The PDK used here is ASAP7 with modified .lib files: the timing, capacitance and power values were changed, while the .lef, .gds and wire RC files are unchanged. All results below are for the modified .lib, and differ from what the original PDK gives.

## config.mk

```make
export PLATFORM = asap7
export DESIGN_NAME = i3c_tgt_sdr_rx
export DESIGN_NICKNAME = d
export VERILOG_FILES = /design/src/rtl/i3c_tgt_pkg.sv /design/src/rtl/i3c_tgt_line_sync.sv /design/src/rtl/i3c_tgt_sdr_rx.sv
export SDC_FILE = /design/constraint.sdc
export NUM_CORES = 1
export LEC_CHECK = 0
export ABC_AREA = 1
export BUFFER_PORTS_ARGS = -buffer_cell BUFx2_ASAP7_75t_R
export CAP_MARGIN = 5
export CORE_AREA = 1 1 7.1 13.3
export CORNER = WC
export DETAILED_ROUTE_END_ITERATION = 16
export DIE_AREA = 0 0 8.1 14.3
export PLACE_DENSITY = 0.75
export SETUP_SLACK_MARGIN = 20.0
export SKIP_LAST_GASP = 1
export SLEW_MARGIN = 20
export SYNTH_ARGS = -nofsm -noshare
export SYNTH_HDL_FRONTEND = slang
export SYNTH_SLANG_ARGS = --single-unit
export TNS_END_PERCENT = 30
export WC_NLDM_LIB_FILES = /design/modified/asap7sc7p5t_AO_RVT_SS_nldm_211120.lib /design/modified/asap7sc7p5t_INVBUF_RVT_SS_nldm_220122.lib /design/modified/asap7sc7p5t_OA_RVT_SS_nldm_211120.lib /design/modified/asap7sc7p5t_SIMPLE_RVT_SS_nldm_211120.lib /design/modified/asap7sc7p5t_SEQ_RVT_SS_nldm_220123.lib
```

## constraint.sdc

```tcl
# times in ps, capacitances in fF
create_clock -name i_sdr_clk -period 366 [get_ports i_sdr_clk]
set_input_delay 109.8 -clock i_sdr_clk [delete_from_list [all_inputs] [get_ports i_sdr_clk]]
set_output_delay 109.8 -clock i_sdr_clk [all_outputs]
set_load 0.5 [all_outputs]
```

## src/rtl/i3c_tgt_pkg.sv

```systemverilog
// ---------------------------------------------------------------------------
// i3c_tgt_pkg
// Shared definitions for the I3C target SDR write receiver:
//   REGF_AW        - register file address width
//   BROADCAST_ADDR - the I3C broadcast address (7'h7E)
//   sdr_state_e    - receive FSM states
// ---------------------------------------------------------------------------
package i3c_tgt_pkg;

  localparam int          REGF_AW        = 12;
  localparam logic [6:0]  BROADCAST_ADDR = 7'h7E;

  typedef enum logic [2:0] {
    IDLE,
    ADDR,
    ACK,
    DATA,
    TBIT,
    WAIT_STOP
  } sdr_state_e;

endpackage

```

## src/rtl/i3c_tgt_line_sync.sv

```systemverilog
// ---------------------------------------------------------------------------
// i3c_tgt_line_sync
// Brings the asynchronous SCL/SDA pins into the system clock domain and
// turns them into single-cycle bus events.
//   clk, rst   - system clock, synchronous active-high reset
//   scl_pin    - raw SCL from the pad
//   sda_pin    - raw SDA from the pad
//   scl_rise   - pulse: SCL went 0->1
//   scl_fall   - pulse: SCL went 1->0
//   start      - pulse: SDA fell while SCL stayed high (START / Sr)
//   stop       - pulse: SDA rose while SCL stayed high (STOP)
//   sda_bit    - synchronized SDA value aligned with the event pulses
// Pin-to-event latency is 3 cycles: two synchronizer flops plus the
// registered event stage.
// ---------------------------------------------------------------------------
module i3c_tgt_line_sync (
  input  logic clk,
  input  logic rst,
  input  logic scl_pin,
  input  logic sda_pin,
  output logic scl_rise,
  output logic scl_fall,
  output logic start,
  output logic stop,
  output logic sda_bit
);

  logic [1:0] scl_sync;
  logic [1:0] sda_sync;
  logic       scl_prev;
  logic       sda_prev;
  logic       scl_now;
  logic       sda_now;

  assign scl_now = scl_sync[1];
  assign sda_now = sda_sync[1];

  // Two-flop synchronizers plus one history flop for edge detection.
  // Everything resets to 1 so an idle (pulled-up) bus produces no edges.
  always_ff @(posedge clk) begin
    if (rst) begin
      scl_sync <= 2'b11;
      sda_sync <= 2'b11;
      scl_prev <= 1'b1;
      sda_prev <= 1'b1;
    end else begin
      scl_sync <= {scl_sync[0], scl_pin};
      sda_sync <= {sda_sync[0], sda_pin};
      scl_prev <= scl_now;
      sda_prev <= sda_now;
    end
  end

  // Registered event stage. START/STOP require SCL high on both the old and
  // new sample so an SDA change coincident with an SCL edge is never taken
  // as a bus condition.
  always_ff @(posedge clk) begin
    if (rst) begin
      scl_rise <= 1'b0;
      scl_fall <= 1'b0;
      start    <= 1'b0;
      stop     <= 1'b0;
      sda_bit  <= 1'b1;
    end else begin
      scl_rise <= scl_now & ~scl_prev;
      scl_fall <= ~scl_now & scl_prev;
      start    <= scl_now & scl_prev & sda_prev & ~sda_now;
      stop     <= scl_now & scl_prev & ~sda_prev & sda_now;
      sda_bit  <= sda_now;
    end
  end

endmodule

```

## src/rtl/i3c_tgt_sdr_rx.sv

```systemverilog
// ---------------------------------------------------------------------------
// i3c_tgt_sdr_rx
// I3C target SDR private-write receiver. Recognises its dynamic address (or
// the broadcast address), ACKs the header, shifts in data bytes with their
// T-bits and writes each byte into a register file at an auto-incrementing
// address.
//   i_sdr_clk, i_sdr_rst   - system clock (>= 8x SCL), sync active-high reset
//   i_target_en            - 0 ignores the bus and releases SDA
//   i_dyn_addr             - assigned 7-bit dynamic address
//   i_regf_base_addr       - first write address of each frame
//   i_scl, i_sda_in        - asynchronous bus pins
//   o_sda_oe, o_sda_out    - open-drain SDA drive (out tied 0)
//   o_regf_wr_en/_address/_data - register file write port
//   o_sdr_rx_valid         - one-cycle pulse per accepted byte
//   o_broadcast            - current frame was addressed to 7'h7E
//   o_parity_err           - sticky T-bit error, cleared by START
//   o_frame_done           - one-cycle pulse on STOP after an ACKed frame
// Optional feature: define I3C_TGT_PARITY_CHECK_EN to check the T-bit as odd
// parity and reject bad bytes; otherwise the T-bit is ignored.
// ---------------------------------------------------------------------------
module i3c_tgt_sdr_rx
  import i3c_tgt_pkg::*;
(
  input  logic               i_sdr_clk,
  input  logic               i_sdr_rst,
  input  logic               i_target_en,
  input  logic [6:0]         i_dyn_addr,
  input  logic [REGF_AW-1:0] i_regf_base_addr,
  input  logic               i_scl,
  input  logic               i_sda_in,
  output logic               o_sda_oe,
  output logic               o_sda_out,
  output logic               o_regf_wr_en,
  output logic [REGF_AW-1:0] o_regf_wr_address,
  output logic [7:0]         o_regf_data,
  output logic               o_sdr_rx_valid,
  output logic               o_broadcast,
  output logic               o_parity_err,
  output logic               o_frame_done
);

  logic scl_rise;
  logic scl_fall;
  logic start_det;
  logic stop_det;
  logic sda_bit;

  sdr_state_e         state_q;
  sdr_state_e         state_d;
  logic [2:0]         bit_cnt_q;
  logic [7:0]         shift_q;
  logic [7:0]         shift_next;
  logic               ack_drive_q;
  logic               acked_q;
  logic               bcast_q;
  logic [REGF_AW-1:0] wr_addr_q;
  logic [7:0]         data_q;
  logic               wr_en_q;
  logic               frame_done_q;
  logic               addr_match;
  logic               is_bcast;
  logic               t_ok;
  logic               sda_oe;

  i3c_tgt_line_sync u_line_sync (
    .clk      (i_sdr_clk),
    .rst      (i_sdr_rst),
    .scl_pin  (i_scl),
    .sda_pin  (i_sda_in),
    .scl_rise (scl_rise),
    .scl_fall (scl_fall),
    .start    (start_det),
    .stop     (stop_det),
    .sda_bit  (sda_bit)
  );

  // MSB-first shift; in ADDR the 8th bit completes {address, RnW}.
  assign shift_next = {shift_q[6:0], sda_bit};
  assign is_bcast   = (shift_next[7:1] == BROADCAST_ADDR);
  assign addr_match = ((shift_next[7:1] == i_dyn_addr) || is_bcast) && !shift_next[0];

`ifdef I3C_TGT_PARITY_CHECK_EN
  logic parity_err_q;

  // T-bit is odd parity over the byte just shifted in.
  assign t_ok = (sda_bit == ~^shift_q);

  // Parity error stays set until the next START opens a new frame.
  always_ff @(posedge i_sdr_clk) begin
    if (i_sdr_rst) begin
      parity_err_q <= 1'b0;
    end else if (i_target_en && start_det) begin
      parity_err_q <= 1'b0;
    end else if (i_target_en && !stop_det && state_q == TBIT && scl_rise && !t_ok) begin
      parity_err_q <= 1'b1;
    end
  end

  assign o_parity_err = parity_err_q;
`else
  assign t_ok         = 1'b1;
  assign o_parity_err = 1'b0;
`endif

  // State register.
  always_ff @(posedge i_sdr_clk) begin
    if (i_sdr_rst) begin
      state_q <= IDLE;
    end else begin
      state_q <= state_d;
    end
  end

  // Next-state logic. Disable beats START, START beats STOP, and either bus
  // condition overrides whatever byte was in progress.
  always_comb begin
    state_d = state_q;
    if (!i_target_en) begin
      state_d = IDLE;
    end else if (start_det) begin
      state_d = ADDR;
    end else if (stop_det) begin
      state_d = IDLE;
    end else begin
      case (state_q)
        IDLE:      state_d = IDLE;
        ADDR:      if (scl_rise && bit_cnt_q == 3'd7) state_d = addr_match ? ACK : WAIT_STOP;
        ACK:       if (scl_fall && ack_drive_q) state_d = DATA;
        DATA:      if (scl_rise && bit_cnt_q == 3'd7) state_d = TBIT;
        TBIT:      if (scl_rise) state_d = t_ok ? DATA : WAIT_STOP;
        WAIT_STOP: state_d = WAIT_STOP;
        default:   state_d = IDLE;
      endcase
    end
  end

  // Output logic. SDA is only pulled during the ACK bit window, and reset or
  // disable release it combinationally so the bus is freed immediately.
  always_comb begin
    sda_oe = 1'b0;
    if (state_q == ACK && ack_drive_q && i_target_en && !i_sdr_rst) begin
      sda_oe = 1'b1;
    end
  end

  // Datapath: bit counter, shifter, ACK window phase, frame flags and the
  // register file write port. ack_drive_q marks the second half of ACK: the
  // first SCL fall after the header turns the drive on, the next one ends it.
  always_ff @(posedge i_sdr_clk) begin
    if (i_sdr_rst) begin
      bit_cnt_q    <= 3'd0;
      shift_q      <= 8'h00;
      ack_drive_q  <= 1'b0;
      acked_q      <= 1'b0;
      bcast_q      <= 1'b0;
      wr_addr_q    <= '0;
      data_q       <= 8'h00;
      wr_en_q      <= 1'b0;
      frame_done_q <= 1'b0;
    end else begin
      wr_en_q      <= 1'b0;
      frame_done_q <= 1'b0;
      if (wr_en_q) begin
        wr_addr_q <= wr_addr_q + REGF_AW'(1);
      end
      if (!i_target_en) begin
        bit_cnt_q   <= 3'd0;
        ack_drive_q <= 1'b0;
        acked_q     <= 1'b0;
        bcast_q     <= 1'b0;
      end else if (start_det) begin
        bit_cnt_q   <= 3'd0;
        ack_drive_q <= 1'b0;
        acked_q     <= 1'b0;
        bcast_q     <= 1'b0;
      end else if (stop_det) begin
        frame_done_q <= acked_q;
        ack_drive_q  <= 1'b0;
        acked_q      <= 1'b0;
        bcast_q      <= 1'b0;
      end else begin
        case (state_q)
          ADDR: begin
            if (scl_rise) begin
              shift_q   <= shift_next;
              bit_cnt_q <= bit_cnt_q + 3'd1;
              if (bit_cnt_q == 3'd7 && addr_match) begin
                wr_addr_q   <= i_regf_base_addr;
                acked_q     <= 1'b1;
                bcast_q     <= is_bcast;
                ack_drive_q <= 1'b0;
              end
            end
          end
          ACK: begin
            if (scl_fall) begin
              if (!ack_drive_q) begin
                ack_drive_q <= 1'b1;
              end else begin
                ack_drive_q <= 1'b0;
                bit_cnt_q   <= 3'd0;
              end
            end
          end
          DATA: begin
            if (scl_rise) begin
              shift_q   <= shift_next;
              bit_cnt_q <= bit_cnt_q + 3'd1;
            end
          end
          TBIT: begin
            if (scl_rise && t_ok) begin
              wr_en_q <= 1'b1;
              data_q  <= shift_q;
            end
          end
          default: begin
          end
        endcase
      end
    end
  end

  assign o_sda_oe          = sda_oe;
  assign o_sda_out         = 1'b0;
  assign o_regf_wr_en      = wr_en_q;
  assign o_sdr_rx_valid    = wr_en_q;
  assign o_regf_wr_address = wr_addr_q;
  assign o_regf_data       = data_q;
  assign o_broadcast       = bcast_q;
  assign o_frame_done      = frame_done_q;

endmodule

```

## asap7_excerpts/config.mk

```make
# From asap7/config.mk (excerpt)
# A value set with ?= is a default, which the design's own settings replace.
export DONT_USE_CELLS          = *x1p*_ASAP7* *xp*_ASAP7*
export DONT_USE_CELLS          += SDF* ICG*
export MIN_ROUTING_LAYER       ?= M2
export MIN_CLK_ROUTING_LAYER   ?= M4
export MAX_ROUTING_LAYER       ?= M7
```

## asap7_excerpts/tech.lef

```lef
# From asap7/lef/asap7_tech_1x_201209.lef (excerpt)
LAYER M2
  TYPE ROUTING ;
  DIRECTION HORIZONTAL ;
  WIDTH 0.018 ;
  PITCH 0.045 0.036 ;
END M2
LAYER M3
  TYPE ROUTING ;
  DIRECTION VERTICAL ;
  PITCH 0.036 ;
  WIDTH 0.018 ;
END M3
LAYER M4
  TYPE ROUTING ;
  DIRECTION HORIZONTAL ;
  PITCH 0.048 ;
  WIDTH 0.024 ;
END M4
LAYER M5
  TYPE ROUTING ;
  DIRECTION VERTICAL ;
  PITCH 0.048 ;
  WIDTH 0.024 ;
END M5
LAYER M6
  TYPE ROUTING ;
  DIRECTION HORIZONTAL ;
  PITCH 0.064 ;
  WIDTH 0.032 ;
END M6
LAYER M7
  TYPE ROUTING ;
  DIRECTION VERTICAL ;
  PITCH 0.064 ;
  WIDTH 0.032 ;
  TYPE ROUTING ;
  DIRECTION VERTICAL ;
END M7
# From asap7/lef/asap7sc7p5t_28_R_1x_220121a.lef (excerpt)
SITE asap7sc7p5t
  CLASS CORE ;
  SIZE 0.054 BY 0.270 ;
END asap7sc7p5t
```

## asap7_excerpts/setRC.tcl

```tcl
# From asap7/setRC.tcl (excerpt)
# Resistance in kohm and capacitance in fF, per um of wire. Final timing uses extracted values instead.
set_layer_rc -layer M2 -resistance 4.62311E-02 -capacitance 1.84542E-01
set_layer_rc -layer M3 -resistance 3.63251E-02 -capacitance 1.53955E-01
set_layer_rc -layer M4 -resistance 2.03083E-02 -capacitance 1.89434E-01
set_layer_rc -layer M5 -resistance 1.93005E-02 -capacitance 1.71593E-01
set_layer_rc -layer M6 -resistance 1.18619E-02 -capacitance 1.76146E-01
set_layer_rc -layer M7 -resistance 1.25311E-02 -capacitance 1.47030E-01
set_wire_rc -signal -resistance 3.23151E-02 -capacitance 1.73323E-01
set_wire_rc -clock -resistance 5.13971E-02 -capacitance 1.44549E-01
```

## asap7_excerpts/modified/cells.lib

```liberty
/* Modified .lib (not the original ASAP7 values) */
/* An excerpt, not the whole library; the values are the modified ones that the flow read. Cells:
   for some kinds of gate, the type with the most total area after synthesis (run 1). It also covers
   part of the worst setup path after layout (run 1). Some of that path's arcs have their delay
   table, with only the index points near the path's slews and loads. The other tables are samples,
   cut to their first index points. All files have the units and conditions of the first. Everything
   else is left out. */
/* /design/modified/asap7sc7p5t_AO_RVT_SS_nldm_211120.lib (modified) */
library (asap7sc7p5t_AO_RVT_SS_nldm_211120) {
  delay_model : table_lookup;
  capacitive_load_unit (1,ff);
  leakage_power_unit : "1pW";
  time_unit : "1ps";
  voltage_unit : "1V";
  input_threshold_pct_fall : 50;
  input_threshold_pct_rise : 50;
  nom_voltage : 0.63;
  output_threshold_pct_fall : 50;
  output_threshold_pct_rise : 50;
  slew_lower_threshold_pct_fall : 10;
  slew_lower_threshold_pct_rise : 10;
  slew_upper_threshold_pct_fall : 90;
  slew_upper_threshold_pct_rise : 90;
  lu_table_template (delay_template_7x7_x1) {
    variable_1 : input_net_transition;
    variable_2 : total_output_net_capacitance;
  }
  cell (AO21x1_ASAP7_75t_R) {
    area : 0.08748;
    leakage_power () {
      value : 2457.18;
    }
    pin (Y) {
      direction : output;
      function : "(A1 * A2) + (B)";
      timing () {
        related_pin : "A1";
        timing_sense : positive_unate;
        timing_type : combinational;
        cell_rise (delay_template_7x7_x1) {
          index_1 ("5, 10");
          index_2 ("0.72, 1.44");
          values ( \
            "17.1713, 20.8252", \
            "18.05, 21.7061" \
          );
        }
      }
    }
    pin (A1) {
      direction : input;
      capacitance : 0.509361;
      rise_capacitance : 0.509361;
      fall_capacitance : 0.501989;
    }
    pin (A2) {
      direction : input;
      capacitance : 0.522969;
      rise_capacitance : 0.522734;
      fall_capacitance : 0.522969;
    }
    pin (B) {
      direction : input;
      capacitance : 0.52385;
      rise_capacitance : 0.520088;
      fall_capacitance : 0.52385;
    }
  }
}
/* /design/modified/asap7sc7p5t_INVBUF_RVT_SS_nldm_220122.lib (modified) */
library (asap7sc7p5t_INVBUF_RVT_SS_nldm_211120) {
  lu_table_template (delay_template_7x7_x1) {
    variable_1 : input_net_transition;
    variable_2 : total_output_net_capacitance;
  }
  cell (BUFx2_ASAP7_75t_R) {
    area : 0.0729;
    leakage_power () {
      value : 1923.62;
    }
    pin (Y) {
      direction : output;
      function : "A";
    }
    pin (A) {
      direction : input;
      capacitance : 0.592605;
      rise_capacitance : 0.592605;
      fall_capacitance : 0.592459;
    }
  }
  cell (BUFx3_ASAP7_75t_R) {
    area : 0.08748;
    pin (Y) {
      direction : output;
      function : "A";
      timing () {
        related_pin : "A";
        timing_sense : positive_unate;
        timing_type : combinational;
        cell_rise (delay_template_7x7_x1) {
          index_1 ("10, 20");
          index_2 ("1.44, 2.88");
          values ( \
            "22.4494, 26.058", \
            "26.0574, 29.642" \
          );
        }
      }
    }
    pin (A) {
      direction : input;
      capacitance : 0.687617;
      rise_capacitance : 0.687558;
      fall_capacitance : 0.687617;
    }
  }
  cell (INVx1_ASAP7_75t_R) {
    area : 0.04374;
    leakage_power () {
      value : 1124.38;
    }
    pin (Y) {
      direction : output;
      function : "!A";
      timing () {
        related_pin : "A";
        timing_sense : negative_unate;
        timing_type : combinational;
        cell_rise (delay_template_7x7_x1) {
          index_1 ("10, 20, 40");
          index_2 ("1.44, 2.88");
          values ( \
            "10.6763, 16.6992", \
            "13.0187, 19.0551", \
            "17.437, 23.9888" \
          );
        }
      }
    }
    pin (A) {
      direction : input;
      capacitance : 0.671369;
      rise_capacitance : 0.671369;
      fall_capacitance : 0.67061;
    }
  }
}
/* /design/modified/asap7sc7p5t_OA_RVT_SS_nldm_211120.lib (modified) */
library (asap7sc7p5t_OA_RVT_SS_nldm_211120) {
  lu_table_template (delay_template_7x7_x1) {
    variable_1 : input_net_transition;
    variable_2 : total_output_net_capacitance;
  }
  power_lut_template (power_template_7x7_x1) {
    variable_1 : input_transition_time;
    variable_2 : total_output_net_capacitance;
  }
  cell (OA21x2_ASAP7_75t_R) {
    area : 0.10206;
    leakage_power () {
      value : 2770.2;
    }
    pin (Y) {
      direction : output;
      function : "(A1 * B) + (A2 * B)";
      timing () {
        related_pin : "A1";
        timing_sense : positive_unate;
        timing_type : combinational;
        cell_rise (delay_template_7x7_x1) {
          index_1 ("5, 10, 20");
          index_2 ("1.44, 2.88");
          values ( \
            "23.5539, 28.0796", \
            "24.7482, 29.2801", \
            "27.4409, 31.9513" \
          );
        }
      }
      internal_power () {
        related_pin : "B";
        when : "(!A1 * A2)";
        rise_power (power_template_7x7_x1) {
          index_1 ("5, 10");
          index_2 ("1.44, 2.88, 5.76");
          values ( \
            "0.165185, 0.172441, 0.179202", \
            "0.162874, 0.169874, 0.176752" \
          );
        }
      }
    }
    pin (A1) {
      direction : input;
      capacitance : 0.605346;
      rise_capacitance : 0.599831;
      fall_capacitance : 0.605346;
    }
    pin (A2) {
      direction : input;
      capacitance : 0.64065;
      rise_capacitance : 0.64065;
      fall_capacitance : 0.639731;
    }
    pin (B) {
      direction : input;
      capacitance : 0.627297;
      rise_capacitance : 0.627297;
      fall_capacitance : 0.620145;
    }
  }
}
/* /design/modified/asap7sc7p5t_SIMPLE_RVT_SS_nldm_211120.lib (modified) */
library (asap7sc7p5t_SIMPLE_RVT_SS_nldm_211120) {
  lu_table_template (delay_template_7x7_x1) {
    variable_1 : input_net_transition;
    variable_2 : total_output_net_capacitance;
  }
  power_lut_template (power_template_7x7_x1) {
    variable_1 : input_transition_time;
    variable_2 : total_output_net_capacitance;
  }
  cell (AND3x1_ASAP7_75t_R) {
    area : 0.08748;
    leakage_power () {
      value : 2050.61;
    }
    pin (Y) {
      direction : output;
      function : "(A * B * C)";
      timing () {
        related_pin : "A";
        timing_sense : positive_unate;
        timing_type : combinational;
        cell_rise (delay_template_7x7_x1) {
          index_1 ("10, 20");
          index_2 ("0.72, 1.44");
          values ( \
            "22.1658, 26.0286", \
            "24.014, 27.888" \
          );
        }
      }
    }
    pin (A) {
      direction : input;
      capacitance : 0.702295;
      rise_capacitance : 0.700219;
      fall_capacitance : 0.702295;
    }
    pin (B) {
      direction : input;
      capacitance : 0.65425;
      rise_capacitance : 0.65425;
      fall_capacitance : 0.64254;
    }
    pin (C) {
      direction : input;
      capacitance : 0.653239;
      rise_capacitance : 0.653239;
      fall_capacitance : 0.639265;
    }
  }
  cell (NAND2x1_ASAP7_75t_R) {
    area : 0.08748;
    leakage_power () {
      value : 1070.89;
    }
    pin (Y) {
      direction : output;
      function : "(!A) + (!B)";
      timing () {
        related_pin : "A";
        timing_sense : negative_unate;
        timing_type : combinational;
        cell_rise (delay_template_7x7_x1) {
          index_1 ("5, 10, 20");
          index_2 ("0.72, 1.44, 2.88");
          values ( \
            "13.5866, 17.8947, 26.3294", \
            "15.079, 19.4241, 27.8938", \
            "18.29, 22.6087, 31.0787" \
          );
        }
      }
    }
    pin (A) {
      direction : input;
      capacitance : 1.23936;
      rise_capacitance : 1.23936;
      fall_capacitance : 1.19584;
    }
    pin (B) {
      direction : input;
      capacitance : 1.23875;
      rise_capacitance : 1.23863;
      fall_capacitance : 1.23875;
    }
  }
  cell (NOR2x1_ASAP7_75t_R) {
    area : 0.08748;
    leakage_power () {
      value : 2380.45;
    }
    pin (Y) {
      direction : output;
      function : "(!A * !B)";
      timing () {
        related_pin : "A";
        timing_sense : negative_unate;
        timing_type : combinational;
        cell_rise (delay_template_7x7_x1) {
          index_1 ("5, 10, 20");
          index_2 ("0.72, 1.44");
          values ( \
            "8.08793, 10.785", \
            "9.03454, 11.7516", \
            "10.6733, 13.4106" \
          );
        }
      }
      internal_power () {
        related_pin : "B";
        rise_power (power_template_7x7_x1) {
          index_1 ("5, 10");
          index_2 ("0.72, 1.44");
          values ( \
            "0.150413, 0.152602", \
            "0.14638, 0.149006" \
          );
        }
      }
    }
    pin (A) {
      direction : input;
      capacitance : 0.930803;
      rise_capacitance : 0.903961;
      fall_capacitance : 0.930803;
    }
    pin (B) {
      direction : input;
      capacitance : 0.946097;
      rise_capacitance : 0.946097;
      fall_capacitance : 0.944392;
    }
  }
  cell (TIELOx1_ASAP7_75t_R) {
    area : 0.04374;
    leakage_power () {
      value : 2.86011;
    }
    pin (L) {
      direction : output;
      function : "0";
    }
  }
  cell (XOR2x2_ASAP7_75t_R) {
    area : 0.16038;
    leakage_power () {
      value : 5858.92;
    }
    pin (Y) {
      direction : output;
      function : "(A * !B) + (!A * B)";
      timing () {
        related_pin : "A";
        timing_sense : positive_unate;
        timing_type : combinational;
        when : "!B";
        cell_rise (delay_template_7x7_x1) {
          index_1 ("5, 10, 20");
          index_2 ("1.44, 2.88");
          values ( \
            "33.3685, 39.5361", \
            "34.8399, 40.9943", \
            "37.3745, 43.5287" \
          );
        }
      }
    }
    pin (A) {
      direction : input;
      capacitance : 1.00823;
      rise_capacitance : 0.932373;
      fall_capacitance : 1.00823;
    }
    pin (B) {
      direction : input;
      capacitance : 1.07238;
      rise_capacitance : 1.07238;
      fall_capacitance : 1.06285;
    }
  }
}
/* /design/modified/asap7sc7p5t_SEQ_RVT_SS_nldm_220123.lib (modified) */
library (asap7sc7p5t_SEQ_RVT_SS_nldm_220123) {
  lu_table_template (delay_template_7x7) {
    variable_1 : input_net_transition;
    variable_2 : total_output_net_capacitance;
  }
  power_lut_template (passive_power_template_7x1) {
    variable_1 : input_transition_time;
  }
  cell (DFFHQNx1_ASAP7_75t_R) {
    area : 0.2916;
    leakage_power () {
      value : 4376.05;
    }
    pin (QN) {
      direction : output;
      function : "IQN";
      timing () {
        related_pin : "CLK";
        timing_sense : non_unate;
        timing_type : rising_edge;
        cell_fall (delay_template_7x7) {
          index_1 ("20, 40");
          index_2 ("0.72, 1.44");
          values ( \
            "54.2937, 60.3556", \
            "59.2808, 65.3397" \
          );
        }
      }
    }
    pin (CLK) {
      direction : input;
      capacitance : 0.477903;
      rise_capacitance : 0.477827;
      fall_capacitance : 0.477903;
      internal_power () {
        when : "(!D * !QN)";
        fall_power (passive_power_template_7x1) {
          index_1 ("5, 10");
          values ( \
            "0.32945, 0.327915" \
          );
        }
      }
    }
    pin (D) {
      direction : input;
      capacitance : 0.561457;
      rise_capacitance : 0.561457;
      fall_capacitance : 0.554963;
    }
    ff (IQN,IQNN) {
      clocked_on : "CLK";
      next_state : "!D";
    }
  }
}
```

# results with the modified .lib
The excerpt's cells in the synthesized netlist (run 1).
Instances and area: DFFHQNx1 (number 49, area 14.288 µm²); NOR2x1 (number 66, area 5.774 µm²); OA21x2 (number 40, area 4.082 µm²); INVx1 (number 74, area 3.237 µm²); AND3x1 (number 23, area 2.012 µm²); XOR2x2 (number 7, area 1.123 µm²); AO21x1 (number 6, area 0.525 µm²); BUFx2 (number 5, area 0.364 µm²); NAND2x1 (number 1, area 0.087 µm²); TIELOx1 (number 1, area 0.044 µm²); types not in the excerpt (17) (number 61, area 7.523 µm²); all cells (number 333, area 39.060 µm²).

Cell delays on the worst setup path of the routed design (run 1). Extracted parasitics: loads include the wires, and delays are computed at the effective capacitance, not at the whole load.

Path type: register to output. Clock arrival at the launching flip-flop: 81.0 ps.

Arc by arc: DFFHQNx1 (timing arc CLK -> QN, edges rise -> fall, input wire delay 0.0 ps, input slew 40.0 ps, output load 1.42 fF, arc delay 65.1 ps); INVx1 (timing arc A -> Y, edges fall -> rise, input wire delay 0.1 ps, input slew 28.9 ps, output load 2.11 fF, arc delay 17.8 ps); AND3x4 (timing arc A -> Y, edges rise -> rise, input wire delay 0.3 ps, input slew 24.6 ps, output load 1.61 fF, arc delay 25.9 ps); AND3x1 (timing arc A -> Y, edges rise -> rise, input wire delay 0.1 ps, input slew 11.6 ps, output load 0.80 fF, arc delay 22.9 ps); BUFx3 (timing arc A -> Y, edges rise -> rise, input wire delay 0.1 ps, input slew 13.9 ps, output load 0.64 fF, arc delay 21.8 ps).

Data arrival time: 235.1 ps. Data required time: 256.2 ps. Path slack: 21.1 ps.

# results with the modified .lib
==> impl_metrics.toml, run 1 <==
[sta]
hold_viol = 0
setup_ws_ps = 21.1
rsz0062_at_grt = "true"
finalCritPeriodShare_pct = 94.2
clock.fmax_mhz = 2900
setup_tns_ps = 0
max_slew_margin_pct = 72.9
finalMaxSlewViolations = 0
setup_viol = 0
period_minus_slack_ps = 345
worstMarginPinSlew_ps = 86.7
skew_ps = 6.42

[place]
hpwl_um = 538
place.gp.congestion = 0.514
portBuffers = 48
pre_cts_ws_ps = 23.5

[power_and_ir_drop]
power.density_nw_per_um2 = 3990
ir_drop_uv = 1690
p_leak_uw = 0.852

[worst_hold_path]
holdCritPathClass = "input pin to flop"
worstHoldPathCells = 3

[global_routing]
grt_use_total_pct = 7.42
grt-ovfl-total = 0
grt_first_pass_wirelength_um = 1130
grt_pass1_vias = 2672
grt_max_degree = 29

[synthesis]
ys_seq_elements = 49
async_reset_ff_share_pct = 0
synthTopCellsByArea = "DFFHQNx1 (37%), NOR2x1 (15%), OA21x2 (10%)"
ys_types = 27
yosys_warnings = 1
ys_seq_area_share_pct = 36.6
yosysMostFrequentCell = "INVx1"
synth_area_per_cell_um2 = 0.117
yosys-top-cells-count = "INVx1 (74), NOR2x1 (66), DFFHQNx1 (49)"
synthCells = 333
synth_top_area_share_pct = 36.6
synth_area_um2 = 39.1
yosysTopAreaCell = "DFFHQNx1"
synthFlopType = "DFFHQNx1"

[worst_setup_path]
cpPeakStageDelay_ps = 65
end_kind = "output pin"
worstSetupPathType = "flop to output pin"
arrival_ps = 235
worstPathCellList = "INVx1 -> AND3x4 -> AND3x1 -> BUFx3"
setup.worst_path.start_class = "flop"
ff2ff_path_depth = 6
crit_fanout = 2
required_ps = 256
crit_slowest_cell = "DFFHQNx1"

[clock_tree]
cts.reportedPaths.clkPinSlew_ps = 40
cts.sinks = 49
clock_latency_ps = 82
htreeDepth = 2
clock_path_buffers = 2
cts_buffers = 5
cts_tree = "built"
clock-root-buffer = "BUFx4"
cts_hold_buf = 0

[floorplanning]
num_rows = 45
dieArea_um2 = 116
fp.dieH_um = 14.3
start_util_pct = 53.2
io-pin-count = 51
core_area_um2 = 73.5
fp.dieW_um = 8.10

[routing]
viasPerCell = 5.49
wirelength_um = 647
vias = 2635
wl_per_cell_um = 1.35
drtAntennaViolNets = 0
drc_errors = 0
firstDrtPassIters = 2
drt-initial-drc-count = 21

[finish]
num_antenna_cells = 0
final_nets = 414
drive_above_1_share_pct = 36.2
area_delta_synth_final_pct = 17.8

[status]
status = "complete, no violations"

[job]
cap_viol_max_count = 0
-- layout make-up --
type | count | area (um^2)
well taps | 90 | 2.62
inverters | 83 | 3.78
clock inverters | 1 | 0.0875
tie cells | 2 | 0.0875
clock buffers | 6 | 0.685
multi-input cells | 192 | 20.1
fillers | 432 | 27.5
repair buffers | 57 | 4.32
flip-flops and latches | 49 | 14.3
-- power breakdown --
part	internal [uW]	leakage [uW]	switching (uW)	total (uW)
sequential	91.4	0.178	0.743	92.3
clock	30.9	0.0140	39.8	70.7
combinational	8.53	0.660	11.5	20.7
total	131	0.852	52.0	184
-- final timing paths --
check	slack, ps	endpoint	from
hold / removal	42	u_line_sync.sda_sync[0]$_SDFF_PP1_	i_sda_in
hold reg to reg	56	u_line_sync.stop$_SDFF_PP0_	u_line_sync.sda_bit$_SDFF_PP1_
setup / recovery	21	o_sda_oe	state_q[1]$_SDFFE_PP0P_
setup reg to reg	51	o_regf_data[4]$_SDFFE_PP0P_	state_q[2]$_SDFFE_PP0P_
-- logic make-up after synthesis --
group | after synthesis | synth area share [%]
buffers and inverters | 91 | 12.0
xor gates and xnor gates | 8 | 3.28
DFF | 49 | 36.6
and+or+nand+nor | 118 | 29.2
other | 1 | 0.112
AOI/OAI and AO/OA | 66 | 18.8
-- registers in the layout (all words and copies together), names as in the netlist --
name,count
o_regf_wr_address,12
o_regf_data,8
shift_q,8
bit_cnt_q,3
state_q,3
u_line_sync.scl_sync,2
u_line_sync.sda_sync,2
ack_drive_q,1
acked_q,1
o_broadcast,1
o_frame_done,1
o_regf_wr_en,1
u_line_sync.scl_fall,1
u_line_sync.scl_prev,1
u_line_sync.scl_rise,1
u_line_sync.sda_bit,1
u_line_sync.start,1
u_line_sync.stop,1
-- critical path: cells and delay by family, from the launching register on --
kind | cells | cell delay (ps)
buffers and inverters | 2 | 40
DFF | 1 | 65
and+or+nand+nor | 2 | 49
-- cells in the final DEF (no fill, tap or decap), drive strengths merged --
cell	n
AND2	12
AND3	23
AND4	6
AND5	1
AO21	6
AO31	1
AOI21	4
AOI211	2
AOI221	2
BUF	63
DFFHQN	49
INV	84
NAND2	1
NOR2	66
NOR3	9
OA21	40
OA211	1
OAI21	10
TIELO	2
XNOR2	1
XOR2	7
-- metal layers --
layer / up-vias / wire length (um) / GRT usage (%)
M1: 1136 / - / -
M2: 1365 / 230 / 14.1
M3: 95 / 343 / 16.1
M4: 39 / 42 / 2.59
M5: 0 / 31 / 3.03
M6: 0 / 0 / 0
M7: - / 0 / 0
-- what timing repair did --
item,4_1_cts,5_1_grt
setup endpoints to repair,1,1
setup buffers,5,0
gates resized for setup,3,0
-- stage by stage --
| step | hold slack (ps) | utilization [%] | std cells | total power, uW | cell area, um^2 |
|---|---|---|---|---|---|
| after floorplan | 56.1 | - | 334 | 111 | 39.1 |
| after global placement | 57.8 | 60.9 | 468 | 116 | 44.7 |
| after detailed placement | 57.8 | 60.9 | 468 | 116 | 44.7 |
| after CTS | 41.2 | 62.6 | 480 | 185 | 46.0 |
| after global routing | 38.3 | 62.6 | 480 | 189 | 46.0 |
| final | 42.4 | 62.6 | 480 | 184 | 46.0 |
Note: power is estimated with default switching activity, not from simulation.
==> run 2: changes to the inputs <==
--- a/constraint.sdc
+++ b/constraint.sdc
@@ -4,2 +4,2 @@
 set_output_delay 109.8 -clock i_sdr_clk [all_outputs]
-set_load 0.5 [all_outputs]
+set_load 2 [all_outputs]
# results with the modified .lib
==> impl_metrics.toml, run 2 (synthesized netlist as in run 1, its figures left out) <==
[status]
status = "complete, no violations"

[power_and_ir_drop]
ir_drop_uv = 2040
p_clk_share_pct = 43.9
switching_power_uw = 53.7
internal_power_uw = 147
swShare_pct = 26.6
power.density_nw_per_um2 = 4350
p_comb_share_pct = 10.5
p_leak_uw = 0.861
pwr-share-seq_pct = 45.7

[sta]
rsz0062_at_grt = "true"
clock.fmax_mhz = 2860
finalCritPeriodShare_pct = 95.7
skew_ps = 5.69
max_slew_margin_pct = 74.3
period_minus_slack_ps = 350
setup_viol = 0
hold_viol = 0
finalMaxSlewViolations = 0
worstMarginPinSlew_ps = 82.2
setup_tns_ps = 0

[finish]
fin_cells = 483
drive_above_1_share_pct = 36.6
mostFrequentLayoutCells = "INVx1 (74), NOR2x1 (66), BUFx2 (56), DFFHQNx1 (49), OA21x2 (40)"
num_antenna_cells = 0
largest_reg_flops = 12
final_common_cell = "INVx1"
area_delta_synth_final_pct = 18.9
nFillCells = 410
final_nets = 416

[place]
place.gp.congestion = 0.506
portBuffers = 48
hpwl_um = 529
post-place-cells = 468

[floorplanning]
dieArea_um2 = 116
num_rows = 45
io-pin-count = 51
core_area_um2 = 73.5
fp.dieH_um = 14.3
start_util_pct = 53.2
fp.dieW_um = 8.10

[routing]
viasPerCell = 5.54
firstDrtPassIters = 3
drc_errors = 0
drt-initial-drc-count = 45
drtAntennaViolNets = 0
vias = 2677
wirelength_um = 661
wl_per_cell_um = 1.37

[worst_setup_path]
arrival_ps = 240
ff2ff_path_depth = 10
worstSetupPathType = "flop to output pin"
crit_fanout = 2
path_buf_inv = 2
crit_cells = 4
crit_slowest_cell = "DFFHQNx1"
required_ps = 256
path_delay_family = "flip-flops"
cpPeakStageDelay_ps = 66
setup.worst_path.start_class = "flop"
worstPathCellList = "INVx1 -> AND3x4 -> AND3x1 -> BUFx3"
end_kind = "output pin"

[global_routing]
grt_max_degree = 29
grt_first_pass_wirelength_um = 1110
grt_pass1_vias = 2711
grt-ovfl-total = 0
grt_use_total_pct = 7.31

[job]
cap_viol_max_count = 0

[worst_hold_path]
worstHoldPathCells = 3
holdCritPathClass = "input pin to flop"

[clock_tree]
clock_latency_ps = 82
cts_hold_buf = 0
cts.reportedPaths.clkPinSlew_ps = 40
clock_path_buffers = 2
cts.sinks = 49
cts_buffers = 5
clock-root-buffer = "BUFx4"
htreeDepth = 2
cts_tree = "built"
==> run 2: area by class of cell <==
cell class,count,area [um^2],area share (%)
clock buffer,8,1.06,2.29
inverter,83,3.78,8.13
multi-input combinational,192,20.1,43.4
sequential,49,14.3,30.8
tap,90,2.62,5.65
tie,2,0.0875,0.188
timing repair buffer,59,4.46,9.60
==> run 2: worst register-to-register path: stages, from the launching register on <==
cell and delay (ps):
DFFHQNx1 70, BUFx2 45, INVx1 20, AND3x1 35, INVx1 17, NOR3x2 15
INVx3 11, NOR3x2 25, BUFx6f 40, OAI21x1 16, NOR2x1 10
==> run 2: power by group through the flow <==
stage / Clock, uW / Combinational [uW] / Sequential [uW]
after floorplan: 0 / 14.9 / 96.4
after global placement: 0 / 19.5 / 96.5
after detailed placement: 0 / 19.7 / 96.6
after CTS: 89.7 / 20.9 / 92.3
after global routing: 93.3 / 22.1 / 92.3
final: 88.6 / 21.2 / 92.3
==> run 2: worst paths after layout <==
path	endpoint	from	slack, ps
setup / recovery	o_sda_oe	state_q[1]$_SDFFE_PP0P_	16
hold / removal	u_line_sync.scl_sync[0]$_SDFF_PP1_	i_scl	43
setup reg to reg	o_regf_wr_address[1]$_SDFF_PP0_	state_q[0]$_SDFFE_PP0P_	50
hold reg to reg	u_line_sync.sda_bit$_SDFF_PP1_	u_line_sync.sda_sync[1]$_SDFF_PP1_	57
==> run 2: metal layers <==
layer | share of wire (%) | vias to the layer above | wire (um) | GRT usage (%)
M3 | 53 | 110 | 349 | 16.1
M7 | 0 | - | 0 | 0
M5 | 5.1 | 0 | 34 | 3.25
M4 | 6.7 | 36 | 44 | 2.49
M2 | 35 | 1390 | 233 | 13.5
M1 | - | 1141 | - | -
M6 | 0 | 0 | 0 | 0
==> run 2: what timing repair did <==
item,in CTS,in global routing
gates cloned,0,0
setup buffers,5,2
resized for setup,3,0
setup endpoints to repair,1,1
==> run 2: metrics by stage <==
step / hold slack, ps / total power [uW] / setup WS (ps) / area (um^2) / util [%]
after floorplan: 56.1 / 111 / 48.4 / 39.1 / -
after global placement: 57.8 / 116 / 27.1 / 44.7 / 60.9
after detailed placement: 58.3 / 116 / 23.9 / 44.7 / 60.9
after CTS: 41.7 / 203 / 14.9 / 46.3 / 63.0
after global routing: 38.3 / 208 / 6.39 / 46.5 / 63.2
final: 43.3 / 202 / 15.8 / 46.5 / 63.2
==> run 3: changes to the inputs <==
clock period = 330 ps   (was 366 ps; I/O delays follow)
# results with the modified .lib
==> impl_metrics.toml, run 3 (synthesized netlist as in run 1, its figures left out) <==
[status]
status = "finished with violations"
violations = "setup timing"

[sta]
setup_ws_ps = -9.37
finalCritPeriodShare_pct = 103
period_minus_slack_ps = 339
clock.fmax_mhz = 2950
hold_slack_ps = 32.2
rsz0062_at_grt = "true"
skew_ps = 6.22
worstMarginPinSlew_ps = 78.1
max_slew_margin_pct = 75.6
setup_viol = 1
finalMaxSlewViolations = 0
hold_viol = 0
setup_tns_ps = -9.37

[floorplanning]
core_area_um2 = 73.5
fp.dieW_um = 8.10
start_util_pct = 53.2
fp.dieH_um = 14.3
io-pin-count = 51
num_rows = 45
dieArea_um2 = 116

[finish]
fin_area_um2 = 46.6
final_nets = 419
num_antenna_cells = 0
area_delta_synth_final_pct = 19.4
multi_input_area_um2 = 20.2
regArea_um2 = 14.3
largest_reg_flops = 12
nFillCells = 439
final_common_cell = "INVx1"
mostFrequentLayoutCells = "INVx1 (72), NOR2x1 (66), BUFx2 (58), DFFHQNx1 (49), OA21x2 (40)"
drive_above_1_share_pct = 37.9

[worst_setup_path]
crit_fanout = 2
crit_slowest_cell = "DFFHQNx1"
setup.worst_path.start_class = "flop"
end_kind = "output pin"
required_ps = 231
worstSetupPathType = "flop to output pin"
r2r_start = "state_q[0]$_SDFFE_PP0P_"
arrival_ps = 240
worstPathCellList = "INVx1 -> AND3x4 -> AND3x1 -> BUFx3"
cpPeakStageDelay_ps = 65
crit_start = "state_q[1]$_SDFFE_PP0P_"

[job]
cap_viol_max_count = 0

[clock_tree]
clock_path_buffers = 2
cts_buffers = 5
cts.reportedPaths.clkPinSlew_ps = 43
htreeDepth = 2
clock_latency_ps = 83
cts.sinks = 49
clock-root-buffer = "BUFx4"
cts_tree = "built"

[global_routing]
grt_max_degree = 29
grt_use_total_pct = 7.51
grt_pass1_vias = 2801
grt-ovfl-total = 0
grt_first_pass_wirelength_um = 1130

[place]
portBuffers = 48
place.gp.congestion = 0.505
placed_cell_area_um2 = 44.9
hpwl_um = 536

[power_and_ir_drop]
finalPower_uw = 220
power.density_nw_per_um2 = 4720
p_leak_uw = 0.868
ir_drop_uv = 1760

[worst_hold_path]
holdCritPathClass = "input pin to flop"
hp-start = "i_sda_in"

[routing]
viasPerCell = 5.60
firstDrtPassIters = 2
drc_errors = 0
wl_per_cell_um = 1.39
drt-initial-drc-count = 50
drtAntennaViolNets = 0
vias = 2720
wirelength_um = 674
## run 3: changes by cell type in the layout (fill, tap and decap cells not counted)
cell,previous run,this run
BUFx3,1,3
AND3x1,22,21
INVx2,8,10
BUFx4f,0,1
AND3x2,0,1
BUFx10,1,2
BUFx2,56,58
BUFx8,2,0
BUFx6f,2,1
INVx1,74,72
## run 3: cell type report
cell class / instances / share of cell area (%)
clock buffer: 8 / 2.13
inverter: 83 / 8.16
sequential: 49 / 30.6
multi-input combinational: 192 / 43.2
timing repair buffer: 62 / 10.0
tap: 90 / 5.63
tie: 2 / 0.188
## run 3: final timing paths
path | endpoint | slack, ps | cells after the start
max | o_sda_oe | -9 | 4
min | u_line_sync.sda_sync[0]$_SDFF_PP1_ | 32 | 3
max reg2reg | o_regf_wr_address[1]$_SDFF_PP0_ | 27 | 10
min reg2reg | u_line_sync.stop$_SDFF_PP0_ | 58 | 1
## run 3: power by group
| group | leakage [uW] | internal [uW] | switching, uW |
|---|---|---|---|
| clock network | 0.0180 | 48.5 | 45.9 |
| logic | 0.672 | 9.59 | 13.0 |
| registers | 0.178 | 101 | 0.761 |
## run 3: what timing repair did
action                     CTS  global route
pin swaps                    0             0
gates resized for setup      3             4
hold buffers                 0             0
setup buffers                5             2
setup endpoints to repair    7            28
## run 3: per-layer routing
metal / up-vias / global-route usage [%] / wire, um
M2: 1434 / 13.5 / 235
M5: 0 / 3.60 / 34
M3: 97 / 16.6 / 363
M1: 1147 / - / -
M6: 0 / 0 / 0
M4: 42 / 2.63 / 39
M7: - / 0 / 0
## run 3: critical path, delay by kind of cell (launching register included)
family | cells | cell delay, ps
flip-flops | 1 | 65
AND/OR/NAND/NOR | 2 | 48
buffers and inverters | 2 | 43
## run 3: metrics by stage
step	setup WS, ps	std cells	utilization (%)
6_report	-9.37	486	63.5
5_1_grt	-17.7	486	63.5
4_1_cts	-9.96	484	63.2
3_5_place_dp	4.88	471	61.1
3_3_place_gp	8.57	471	61.1
2_1_floorplan	34.0	334	-
